[config.mk]
export PLATFORM = ihp-sg13g2
export DESIGN_NAME = bpb_update_ctrl
export DESIGN_NICKNAME = d
export VERILOG_FILES = /design/src/rtl/bpb_update_ctrl_pkg.sv /design/src/rtl/bpb_update_fifo.sv /design/src/rtl/bpb_update_ctrl.sv
export SDC_FILE = /design/constraint.sdc
export NUM_CORES = 1
export LEC_CHECK = 0
export ABC_CLOCK_PERIOD_IN_PS = 1970
export BUFFER_PORTS_ARGS = -buffer_cell sg13g2_buf_2
export CORE_ASPECT_RATIO = 1.25
export CORE_MARGIN = 35
export CORE_UTILIZATION = 50
export DETAILED_ROUTE_END_ITERATION = 10
export GPL_TIMING_DRIVEN = 0
export PLACE_DENSITY_LB_ADDON = 0.2
export SLEW_MARGIN = 20
export SYNTH_ARGS = -nofsm -noshare
export SYNTH_HDL_FRONTEND = slang
export SYNTH_SLANG_ARGS = --single-unit
[constraint.sdc]
create_clock -name clk -period 1.97 [get_ports clk]
set_input_delay 0.197 -clock clk [delete_from_list [all_inputs] [get_ports clk]]
set_output_delay 0.197 -clock clk [all_outputs]
set_load 0.05 [all_outputs]
[src/rtl/bpb_update_ctrl_pkg.sv]
// Shared types for the branch-prediction buffer update path.
// Contents: default BPB index width, word type, queued-update record,
// and the sweep/run state encodings used by the update controller.
package bpb_update_ctrl_pkg;

  localparam int BPB_ENTRY_WIDTH0 = 6;

  typedef logic [31:0] word_t;

  typedef struct packed {
    word_t pc;
    logic  taken;
  } bpb_update_t;

  localparam logic ST_SWEEP = 1'b0;
  localparam logic ST_RUN   = 1'b1;

endpackage

[src/rtl/bpb_update_fifo.sv]
// Dual-enqueue, single-dequeue FIFO of BPB updates.
// Ports:
//   clk, rst      clock, asynchronous active-high reset
//   i_clear       synchronous empty (flush)
//   i_enq_valid   per-slot enqueue; slot 0 is written first
//   i_enq_data    per-slot update records
//   i_deq         pop the head this edge
//   o_head        current head record (valid only when o_count != 0)
//   o_count       number of stored entries
// The caller guarantees it never enqueues beyond the free space.
module bpb_update_fifo
  import bpb_update_ctrl_pkg::*;
#(
  parameter  int DEPTH = 4,
  localparam int PTR_W = $clog2(DEPTH),
  localparam int CNT_W = PTR_W + 1
) (
  input  logic                 clk,
  input  logic                 rst,
  input  logic                 i_clear,
  input  logic [1:0]           i_enq_valid,
  input  bpb_update_t [1:0]    i_enq_data,
  input  logic                 i_deq,
  output bpb_update_t          o_head,
  output logic [CNT_W-1:0]     o_count
);

  bpb_update_t      r_mem [DEPTH];
  logic [PTR_W-1:0] r_wr_ptr;
  logic [PTR_W-1:0] r_rd_ptr;
  logic [CNT_W-1:0] r_count;

  logic [1:0]       w_n_enq;
  logic [PTR_W-1:0] w_wr_ptr1;

  assign w_n_enq   = {1'b0, i_enq_valid[0]} + {1'b0, i_enq_valid[1]};
  // Slot 1 lands right behind slot 0 only when slot 0 is also written.
  assign w_wr_ptr1 = r_wr_ptr + PTR_W'(i_enq_valid[0]);

  always_ff @(posedge clk or posedge rst) begin
    if (rst) begin
      r_wr_ptr <= '0;
      r_rd_ptr <= '0;
      r_count  <= '0;
    end else if (i_clear) begin
      r_wr_ptr <= '0;
      r_rd_ptr <= '0;
      r_count  <= '0;
    end else begin
      r_wr_ptr <= r_wr_ptr + PTR_W'(w_n_enq);
      r_rd_ptr <= r_rd_ptr + PTR_W'(i_deq);
      r_count  <= r_count + CNT_W'(w_n_enq) - CNT_W'(i_deq);
    end
  end

  // Storage needs no reset: the head is ignored while the count is zero.
  always_ff @(posedge clk) begin
    if (i_enq_valid[0]) r_mem[r_wr_ptr]  <= i_enq_data[0];
    if (i_enq_valid[1]) r_mem[w_wr_ptr1] <= i_enq_data[1];
  end

  assign o_head  = r_mem[r_rd_ptr];
  assign o_count = r_count;

endmodule

[src/rtl/bpb_update_ctrl.sv]
// BPB update controller: queues up to two branch-commit updates per cycle
// and drains them one per cycle onto the shared line write path. After
// reset or a flush it sweeps every line clear with prediction held off.
// Ports:
//   clk, reset           clock, asynchronous active-high reset
//   stall                blocks the dequeue only
//   flush_req            pulse: restart the clearing sweep
//   commit_valid/pc/taken two commit slots, slot 0 program-older
//                        (commit_pc[31:0] is slot 0, [63:32] slot 1)
//   line_wen, line_clr   one-hot write / clear to the BPB lines
//   pc_commit, taken_commit  update currently presented
//   pred_enable          lookups valid
//   busy                 sweeping or queue non-empty
//   drop                 at least one commit discarded this cycle
module bpb_update_ctrl
  import bpb_update_ctrl_pkg::*;
#(
  parameter int ENTRY_WIDTH = BPB_ENTRY_WIDTH0,
  parameter int QUEUE_DEPTH = 4
) (
  input  logic                          clk,
  input  logic                          reset,
  input  logic                          stall,
  input  logic                          flush_req,
  input  logic [1:0]                    commit_valid,
  input  logic [63:0]                   commit_pc,
  input  logic [1:0]                    commit_taken,
  output logic [(1<<ENTRY_WIDTH)-1:0]   line_wen,
  output logic [(1<<ENTRY_WIDTH)-1:0]   line_clr,
  output logic [31:0]                   pc_commit,
  output logic                          taken_commit,
  output logic                          pred_enable,
  output logic                          busy,
  output logic                          drop
);

  localparam int NUM_LINES = 1 << ENTRY_WIDTH;
  localparam int CNT_W     = $clog2(QUEUE_DEPTH) + 1;

  logic                   r_state;
  logic [ENTRY_WIDTH-1:0] r_sweep_idx;

  bpb_update_t            w_head;
  bpb_update_t [1:0]      w_enq_data;
  logic [CNT_W-1:0]       w_count;
  logic                   w_run;
  logic                   w_has_head;
  logic                   w_deq;
  logic                   w_can_enq;
  logic [CNT_W:0]         w_free;
  logic [CNT_W:0]         w_need1;
  logic [1:0]             w_acc;
  logic [ENTRY_WIDTH-1:0] w_head_line;

  assign w_run      = (r_state == ST_RUN);
  assign w_has_head = (w_count != '0);
  assign w_deq      = w_run && w_has_head && !stall;

  // A slot freed by this cycle's dequeue is reusable in the same cycle.
  assign w_free    = (CNT_W+1)'(QUEUE_DEPTH) - {1'b0, w_count} + (CNT_W+1)'(w_deq);
  assign w_can_enq = w_run && !flush_req;
  // Slot 1 needs a second free entry only if slot 0 is also enqueuing.
  assign w_need1   = commit_valid[0] ? (CNT_W+1)'(2) : (CNT_W+1)'(1);
  assign w_acc[0]  = w_can_enq && commit_valid[0] && (w_free >= (CNT_W+1)'(1));
  assign w_acc[1]  = w_can_enq && commit_valid[1] && (w_free >= w_need1);

  assign w_enq_data[0] = '{pc: commit_pc[31:0],  taken: commit_taken[0]};
  assign w_enq_data[1] = '{pc: commit_pc[63:32], taken: commit_taken[1]};

  bpb_update_fifo #(.DEPTH(QUEUE_DEPTH)) u_fifo (
    .clk         (clk),
    .rst         (reset),
    .i_clear     (flush_req),
    .i_enq_valid (w_acc),
    .i_enq_data  (w_enq_data),
    .i_deq       (w_deq),
    .o_head      (w_head),
    .o_count     (w_count)
  );

  always_ff @(posedge clk or posedge reset) begin
    if (reset) begin
      r_state     <= ST_SWEEP;
      r_sweep_idx <= '0;
    end else if (flush_req) begin
      r_state     <= ST_SWEEP;
      r_sweep_idx <= '0;
    end else if (!w_run) begin
      r_sweep_idx <= r_sweep_idx + 1'b1;
      if (r_sweep_idx == {ENTRY_WIDTH{1'b1}}) r_state <= ST_RUN;
    end
  end

  assign w_head_line = w_head.pc[ENTRY_WIDTH+1:2];

  assign line_wen     = w_deq ? (NUM_LINES'(1) << w_head_line) : '0;
  // Gated by reset so the clear and drop strobes read idle while reset is held.
  assign line_clr     = (!w_run && !reset) ? (NUM_LINES'(1) << r_sweep_idx) : '0;
  assign drop         = !reset && |(commit_valid & ~w_acc);
  assign pc_commit    = (w_run && w_has_head) ? w_head.pc : 32'd0;
  assign taken_commit = w_run && w_has_head && w_head.taken;
  assign pred_enable  = w_run;
  assign busy         = !w_run || w_has_head;

endmodule
==> results of run 1 <==
[stage by stage]
| stage | hold WS (ns) | util | instances |
|---|---|---|---|
| global route | 0.0120 | 0.695 | 1405 |
| detailed placement | 0.289 | 0.626 | 1330 |
| CTS | 0.0134 | 0.680 | 1394 |
| global placement | 0.287 | 0.612 | 1270 |
| finish | 0.0414 | 0.695 | 1405 |
| floorplan | 0.276 | - | 1039 |
[report_power, final]
part	switching [W]	internal [W]	total (W)
clock network	0.00108	0.00243	0.00350
logic	0.000258	0.000294	0.000552
registers	0.0000659	0.00419	0.00426
[area by class of cell]
cell class,instances,area (um^2),area share
clock buffer,49,1500,0.0680
multi-input combinational,600,7420,0.336
inverter,75,410,0.0186
timing repair buffer,306,3070,0.139
buffer,83,1510,0.0685
tie,132,958,0.0433
sequential,146,7160,0.324
clock inverter,14,76.2,0.00345
[worst max-delay path by stage]
stage | from | endpoint | cells past startpoint
floorplan | pred_enable | line_clr[57] | 7
global placement | u_fifo.r_rd_ptr[1] | pc_commit[16] | 6
detailed placement | u_fifo.r_rd_ptr[0] | pc_commit[27] | 8
CTS | u_fifo.r_rd_ptr[0] | line_wen[23] | 8
global route | u_fifo.r_rd_ptr[0] | line_wen[42] | 9
finish | pred_enable | line_clr[25] | 10
[cell families (layout without fill, tap and decap cells)]
group	after synthesis	count (layout)	synth area share
other	1	132	0.000442
AND/OR/NAND/NOR	299	299	0.153
flip-flops	146	146	0.436
AO/OA/AOI/OAI	156	156	0.0963
multiplexers	133	133	0.187
buffers and inverters	161	527	0.117
XOR/XNOR	12	12	0.0106
[metal layers]
layer | up-vias | wire (um)
Metal2 | 3861 | 22300
Metal1 | 4116 | -
Metal5 | - | 0
Metal4 | 0 | 1410
Metal3 | 209 | 20700
[cells in the mapped netlist (all sizes together), types with 7 or more instances]
| cell type | instances |
|---|---|
| dfrbpq | 146 |
| nor2 | 136 |
| mux2 | 100 |
| buf | 86 |
| inv | 75 |
| o21ai | 73 |
| a22oi | 69 |
| nor2b | 46 |
| mux4 | 33 |
| nand2 | 32 |
| nor3 | 29 |
| nand2b | 15 |
| nand3 | 12 |
| or2 | 9 |
| xnor2 | 9 |
| a21oi | 8 |
| nand3b | 7 |
[timing repair]
item,4_1_cts,5_1_grt
setup buffers,3,12
setup endpoints to repair,192,181
resized for setup,35,81
endpoints found under the hold margin,0,0
pin swaps,1,5
[flip-flops by register name (all words and copies together), names as in the netlist]
signal,cells
u_fifo.r_wr_ptr,2
u_fifo.o_count,3
r_sweep_idx,6
u_fifo.r_rd_ptr,2
pred_enable,1
u_fifo.r_mem,132
[worst max-delay path: stages (launching register included)]
cell and delay (ns):
dfrbpq_2 0.22, buf_16 0.09, buf_4 0.10, nor2_2 0.09, nand2b_1 0.08, or2_1 0.11, buf_1 0.11, buf_4 0.12
or2_1 0.18, nor2_2 0.11, buf_8 0.11
==> results.yml, run 1 <==
outcome:
  run_status: "finished, violations left"
  violations: "max-fanout violations"
drt:
  vias: 8186
  wl_um: 44400
  viasPerCell: 5.83
  routedWlPerCell_um: 31.6
  postRouteAntennaNets: 0
  dr.pass1.iters: 4
  route.detailed.drc: 0
  first_iter_violations: 521
cts:
  path_clk_slew_ns: 0.03
  clk_path_buf_depth: 3
  hold_buffers: 0
  cts_sinks: 146
  clk_latency_ns: 0.37
  cts_made_buffers: 49
  tritoncts: "built"
  clock-root-buffer: "buf_8"
  htreeDepth: 5
setup_path:
  start_kind: "flip-flop"
  rr_startpoint: "pred_enable"
  rr_endpoint: "u_fifo.r_mem[0][28]"
  endpoint_kind: "primary output"
  worstPathArrival_ns: 1.68
  crit_fanout: 8
  r2r_cells: 11
  worstPathRequired_ns: 1.77
  r2r_slack_ns: 0.18
  criticalPathCategory: "flip-flop to primary output"
timing:
  rsz0062_at_grt: "true"
  setup-tns-final_ns: 0
  tightest_slew_ns: 0.242
  max_freq_ghz: 0.534
  drv_fanout: 1
  finalClockSkew_ns: 0.00552
  fin_crit_sh: 0.951
  timing.slew.headroom: 0.904
  finalCriticalPeriod_ns: 1.87
  setup_ws_ns: 0.0960
  hold_viol: 0
  finalSetupViolCount: 0
  slew_violations: 0
logic_synthesis:
  synth_flop_cell: "dfrbpq_1"
  mappedNetlistArea_um2: 16400
  yosys_warnings: 1
  synth-seq-area-share: 0.436
  synth_area_per_cell_um2: 18.1
  synth_seq_cells: 146
  synth_top_area_share: 0.436
  synthCells: 908
  synth_area_leaders: "dfrbpq_1 (44%), mux2_1 (11%), mux4_1 (7.7%), nor2_1 (6.0%), buf_16 (4.7%)"
  ys_types: 37
  synth_top_area_cell: "dfrbpq_1"
die:
  start_util: 0.516
  num_rows: 52
  die_width_um: 232
  top_level_ports: 236
  die-area_um2: 63300
  n_tap_cell: 0
  fp.dieH_um: 273
  core_area_um2: 31800
hold_path:
  worstHoldPathCells: 3
  hold_start: "commit_pc[40]"
  hold-path-endpoint: "u_fifo.r_mem[2][9]"
  hp-class: "input pin to flip-flop"
global_route:
  grt_first_pass_wirelength_um: 62700
  grt_use_total: 0.0882
  grt.busiest_layer: "Metal2"
  grt_max_degree: 17
  grt-ovfl-total: 0
  grt_use_metal4: 0.00205
  grt_antenna_before_repair: 0
  metal2_usage: 0.212
  grt_pass1_vias: 8246
  grt.metal3_usage: 0.146
cells_and_area:
  drive_above_1_share: 0.290
  final_cell_mix: "buf_2 (250), dfrbpq_1 (144), tiehi (132)"
  syn_to_final_growth_pct: 34.6
  nets: 1465
  final_area_um2: 22100
  antenna_cells: 0
  nFillCells: 1468
  layout_commonest_cell: "buf_2"
power:
  total_power_w: 0.00832
  p_leak_nw: 794
  ir_drop_uv: 8000
  power_density_nw_per_um2: 376
placement:
  numPortBuffers: 231
  pre_cts_slack_ns: -0.224
  hpwl_um: 34700
  place.gp.congestion: 0.627
  dpl-instance-area_um2: 19900
run:
  max_cap_viol_count: 0
(Power assumes the default switching activity.)
==> run 2: changes to the inputs <==
--- a/config.mk
+++ b/config.mk
@@ -5,7 +5,7 @@
 export SDC_FILE = /design/constraint.sdc
 export NUM_CORES = 1
 export LEC_CHECK = 0
-export ABC_CLOCK_PERIOD_IN_PS = 1970
+export ABC_CLOCK_PERIOD_IN_PS = 1730
 export BUFFER_PORTS_ARGS = -buffer_cell sg13g2_buf_2
 export CORE_ASPECT_RATIO = 1.25
 export CORE_MARGIN = 35
@@ -13,6 +13,7 @@
 export DETAILED_ROUTE_END_ITERATION = 10
 export GPL_TIMING_DRIVEN = 0
 export PLACE_DENSITY_LB_ADDON = 0.2
+export SKIP_CTS_REPAIR_TIMING = 1
 export SLEW_MARGIN = 20
 export SYNTH_ARGS = -nofsm -noshare
 export SYNTH_HDL_FRONTEND = slang
==> constraint.sdc (replaced) <==
create_clock -name clk -period 1.73 [get_ports clk]
set_input_delay 0.173 -clock clk [delete_from_list [all_inputs] [get_ports clk]]
set_output_delay 0.173 -clock clk [all_outputs]
set_load 0.05 [all_outputs]
==> results.yml, run 2 (same netlist as run 1, synthesis figures left out) <==
outcome:
  run_status: "finished, violations left"
  violations: "max-fanout violations, negative setup slack"
cts:
  cts_sinks: 146
  cts_made_buffers: 49
  clk_path_buf_depth: 3
  path_clk_slew_ns: 0.03
  clk_latency_ns: 0.37
  htreeDepth: 5
  tritoncts: "built"
  clock-root-buffer: "buf_8"
setup_path:
  criticalPathCategory: "flip-flop to primary output"
  crit_fanout: 8
  rr_endpoint: "u_fifo.r_mem[1][21]"
  start_kind: "flip-flop"
  cp_common_cell: "buf_16"
  r2r_cells: 10
  path_buf_inv: 5
  cp_slowest_cell: "mux4_1"
  endpoint_kind: "primary output"
  r2r_slack_ns: 0.04
  worstPathRequired_ns: 1.56
  cp_cell_sequence: "buf_16 -> mux4_1 -> nor3_2 -> nand2b_1 -> buf_8 -> buf_16 -> buf_16 -> nor2_2 -> buf_8"
  worstPathArrival_ns: 1.66
  crit_family: "buffers and inverters"
  crit_path_max_incr_delay_ns: 0.27
  rr_startpoint: "pred_enable"
global_route:
  grt_first_pass_wirelength_um: 61700
  grt_antenna_before_repair: 0
  grt-ovfl-total: 0
  grt_use_metal4: 0.00157
  grt_max_degree: 17
  grt_pass1_vias: 8177
  grt.busiest_layer: "Metal2"
  grt_use_total: 0.0868
  metal2_usage: 0.210
  grt.metal3_usage: 0.143
drt:
  vias: 8778
  wl_um: 49900
  dr.pass1.iters: 4
  viasPerCell: 5.99
  first_iter_violations: 640
  route.detailed.drc: 0
  postRouteAntennaNets: 0
  routedWlPerCell_um: 34.0
die:
  top_level_ports: 236
  start_util: 0.516
  n_tap_cell: 0
  num_rows: 52
  die_width_um: 232
  die-area_um2: 63300
  core_area_um2: 31800
  fp.dieH_um: 273
power:
  p_leak_nw: 728
  clkPwrFrac: 0.416
  switching_share: 0.172
  ir_drop_uv: 16300
  p_int_w: 0.00792
  power_frac_comb: 0.077
  seq_power_share: 0.507
  p_sw_w: 0.00164
  power_density_nw_per_um2: 384
placement:
  numPortBuffers: 231
  pre_cts_slack_ns: -0.411
  hpwl_um: 34700
  place.gp.congestion: 0.629
cells_and_area:
  final_cell_mix: "buf_2 (164), buf_8 (160), dfrbpq_1 (142)"
  syn_to_final_growth_pct: 51.8
  nets: 1525
  regMostFlops: "u_fifo.r_mem"
  layout_commonest_cell: "buf_2"
  drive_above_1_share: 0.369
  largest_register_ffs: 132
  antenna_cells: 0
hold_path:
  worstHoldPathCells: 3
  hold_start: "commit_pc[57]"
  hp-class: "input pin to flip-flop"
  hold-path-endpoint: "u_fifo.r_mem[0][26]"
timing:
  rsz0062_at_grt: "true"
  hold_viol: 0
  tightest_slew_ns: 0.231
  finalClockSkew_ns: 0.00956
  timing.slew.headroom: 0.908
  finalSetupViolCount: 65
  finalCriticalPeriod_ns: 1.83
  setup-tns-final_ns: -2.76
  setup_ws_ns: -0.104
  slew_violations: 0
  fin_crit_sh: 1.06
  drv_fanout: 1
  max_freq_ghz: 0.545
run:
  max_cap_viol_count: 0
-- run 2: layout make-up --
cell class,instances,area [um^2]
buffer,77,1550
multi-input combinational,600,7810
inverter,75,410
timing repair buffer,372,5460
tie,132,958
fill,1144,6870
clock inverter,14,76.2
sequential,146,7160
clock buffer,49,1500
-- run 2: power by group through the flow --
stage,clock [W],sequential [W],combinational (W)
6_report,0.00398,0.00485,0.000733
5_1_grt,0.00417,0.00486,0.000787
4_1_cts,0.00400,0.00485,0.000603
3_5_place_dp,0,0.00488,0.000598
3_3_place_gp,0,0.00488,0.000578
2_1_floorplan,0,0.00486,0.000449
-- run 2: tightest hold or removal path, stage by stage --
cell     delay [ns]
buf_2          0.07
a22oi_1        0.06
o21ai_1        0.05
-- run 2: worst max path at each step --
stage | end | cells after the start | slack, ns | from
final | line_wen[14] | 9 | -0.10 | u_fifo.r_rd_ptr[0]
after global routing | line_wen[14] | 9 | -0.20 | u_fifo.r_rd_ptr[0]
after CTS | pc_commit[26] | 8 | -0.81 | u_fifo.r_rd_ptr[0]
after detailed placement | pc_commit[26] | 8 | -0.41 | u_fifo.r_rd_ptr[0]
after global placement | pc_commit[21] | 6 | -0.004 | u_fifo.r_rd_ptr[1]
after floorplan | line_clr[13] | 8 | 0.08 | pred_enable
-- run 2: through the flow --
stage	instance area (um^2)	hold WS (ns)	total power [W]	cells	util
floorplan	17400	0.276	0.00531	1039	-
global placement	19500	0.287	0.00546	1270	0.613
detailed placement	19900	0.293	0.00548	1330	0.626
CTS	21500	-0.0200	0.00946	1393	0.676
global route	24900	-0.00431	0.00982	1465	0.784
finish	24900	0.0207	0.00957	1465	0.784
-- run 2: routing by layer --
metal / up-vias / wire, um
Metal2: 4216 / 25700
Metal5: - / 5
Metal4: 2 / 2170
Metal1: 4233 / -
Metal3: 327 / 22000
==> run 3: changes to the inputs <==
--- a/config.mk
+++ b/config.mk
@@ -5,11 +5,12 @@
 export SDC_FILE = /design/constraint.sdc
 export NUM_CORES = 1
 export LEC_CHECK = 0
-export ABC_CLOCK_PERIOD_IN_PS = 1730
-export BUFFER_PORTS_ARGS = -buffer_cell sg13g2_buf_2
+export ABC_CLOCK_PERIOD_IN_PS = 1800
+export BUFFER_PORTS_ARGS = -buffer_cell sg13g2_buf_1
 export CORE_ASPECT_RATIO = 1.25
 export CORE_MARGIN = 35
 export CORE_UTILIZATION = 50
+export CTS_CLUSTER_DIAMETER = 50
 export DETAILED_ROUTE_END_ITERATION = 10
 export GPL_TIMING_DRIVEN = 0
 export PLACE_DENSITY_LB_ADDON = 0.2
==> constraint.sdc (replaced) <==
create_clock -name clk -period 1.8 [get_ports clk]
set_input_delay 0.18 -clock clk [delete_from_list [all_inputs] [get_ports clk]]
set_output_delay 0.18 -clock clk [all_outputs]
set_load 0.05 [all_outputs]
==> results.yml, run 3 (same netlist as run 1, synthesis figures left out) <==
cells_and_area:
  final_area_um2: 23700
  antenna_cells: 0
  nets: 1504
  layout_commonest_cell: "buf_1"
  syn_to_final_growth_pct: 44.5
  largest_register_ffs: 132
  regMostFlops: "u_fifo.r_mem"
  final_cell_mix: "buf_1 (174), dfrbpq_1 (142), tiehi (132)"
  drive_above_1_share: 0.276
  nFillCells: 1294
setup_path:
  endpoint_kind: "primary output"
  crit_fanout: 8
  start_kind: "flip-flop"
  worstPathRequired_ns: 1.62
  criticalPathCategory: "flip-flop to primary output"
  worstPathArrival_ns: 1.68
power:
  power_density_nw_per_um2: 386
  clkPwrFrac: 0.419
  p_sw_w: 0.00158
  seq_power_share: 0.509
  p_int_w: 0.00758
  p_leak_nw: 750
  switching_share: 0.172
  ir_drop_uv: 8920
  power_frac_comb: 0.071
timing:
  hold_viol: 0
  slew_violations: 0
  max_freq_ghz: 0.538
  rsz0062_at_grt: "true"
  timing.slew.headroom: 0.892
  finalCriticalPeriod_ns: 1.86
  setup-tns-final_ns: -0.216
  fin_crit_sh: 1.03
  finalClockSkew_ns: 0.0125
  setup_ws_ns: -0.0597
  tightest_slew_ns: 0.270
  finalSetupViolCount: 12
  drv_fanout: 1
global_route:
  grt_antenna_before_repair: 0
  grt_pass1_vias: 7992
  grt_first_pass_wirelength_um: 61200
  grt-ovfl-total: 0
  grt_use_total: 0.0867
  grt_max_degree: 17
drt:
  routedWlPerCell_um: 33.3
  routed.top_layer: "Metal5"
  drt-metal2-wl_um: 24600
  dr.pass1.iters: 5
  vias: 8578
  route.metal4.wl_um: 2010
  first_iter_violations: 490
  route.detailed.drc: 0
  viasPerCell: 5.94
  postRouteAntennaNets: 0
  wl_metal3_um: 21400
  wl_um: 48100
outcome:
  violations: "max-fanout violations, negative setup slack"
  run_status: "finished, violations left"
cts:
  htreeDepth: 5
  cts_sinks: 146
  tritoncts: "built"
  cts_made_buffers: 49
  path_clk_slew_ns: 0.03
  clk_path_buf_depth: 3
  clk_latency_ns: 0.37
  clock-root-buffer: "buf_8"
die:
  n_tap_cell: 0
  die_width_um: 232
  num_rows: 52
  core_area_um2: 31800
  die-area_um2: 63300
  top_level_ports: 236
  start_util: 0.516
  fp.dieH_um: 273
placement:
  dpl-instance-area_um2: 19500
  place.gp.congestion: 0.630
  numPortBuffers: 231
  pre_cts_slack_ns: -0.455
  hpwl_um: 34400
run:
  max_cap_viol_count: 0
hold_path:
  hp-class: "input pin to flip-flop"
-- run 3: changes by cell type in the layout (fill, tap and decap cells not counted), sizes merged --
cell	before	now
dlygate4sd3	13	12
buf	485	465
-- run 3: layer usage --
metal,GRT usage,vias up
Metal4,0.00116,2
Metal1,-,4197
Metal5,0,-
Metal3,0.143,305
Metal2,0.209,4074
-- run 3: layout make-up --
type / count / area, um^2 / share of cell area
Inverter: 75 / 410 / 0.0173
Clock inverter: 14 / 76.2 / 0.00321
Clock buffer: 49 / 1500 / 0.0634
Tie cell: 132 / 958 / 0.0404
Sequential cell: 146 / 7160 / 0.302
Buffer: 79 / 1630 / 0.0686
Timing Repair Buffer: 349 / 4320 / 0.182
Multi-Input combinational cell: 600 / 7680 / 0.323
-- run 3: power by group through the flow --
stage                     combinational, W  sequential (W)  clock (W)
final                             0.000654         0.00466    0.00384
after global routing              0.000708         0.00468    0.00403
after CTS                         0.000564         0.00466    0.00386
after detailed placement          0.000559         0.00470          0
after global placement            0.000539         0.00469          0
after floorplan                   0.000431         0.00467          0
-- run 3: worst max-delay path, cell delays in order (launching register included) --
cell and delay, ns:
dfrbpq_2 0.20, buf_16 0.09, mux4_1 0.29, nor3_2 0.14, nand2b_1 0.10, buf_8 0.11, buf_16 0.08, buf_16 0.08
nor2_2 0.09, buf_8 0.12
-- run 3: worst paths after layout --
kind                                startpoint                  end  slack, ns  depth (start not counted)
setup / recovery            u_fifo.r_rd_ptr[0]         line_wen[15]      -0.06                          9
hold / removal                   commit_pc[38]   u_fifo.r_mem[2][7]       0.04                          3
setup reg to reg                   pred_enable  u_fifo.r_mem[3][25]       0.04                         13
hold reg to reg            u_fifo.r_mem[2][12]  u_fifo.r_mem[2][12]       0.30                          2
max in group asynchronous                reset    u_fifo.o_count[1]       1.20                          4
min in group asynchronous                reset          pred_enable       0.30                          3
-- run 3: metrics by stage --
step	power, W	instances	hold WS [ns]	util
2_1_floorplan	0.00510	1039	0.276	-
3_3_place_gp	0.00523	1270	0.287	0.599
3_5_place_dp	0.00525	1330	0.289	0.613
4_1_cts	0.00909	1393	0.00907	0.663
5_1_grt	0.00942	1444	0.00452	0.747
6_report	0.00916	1444	0.0356	0.747
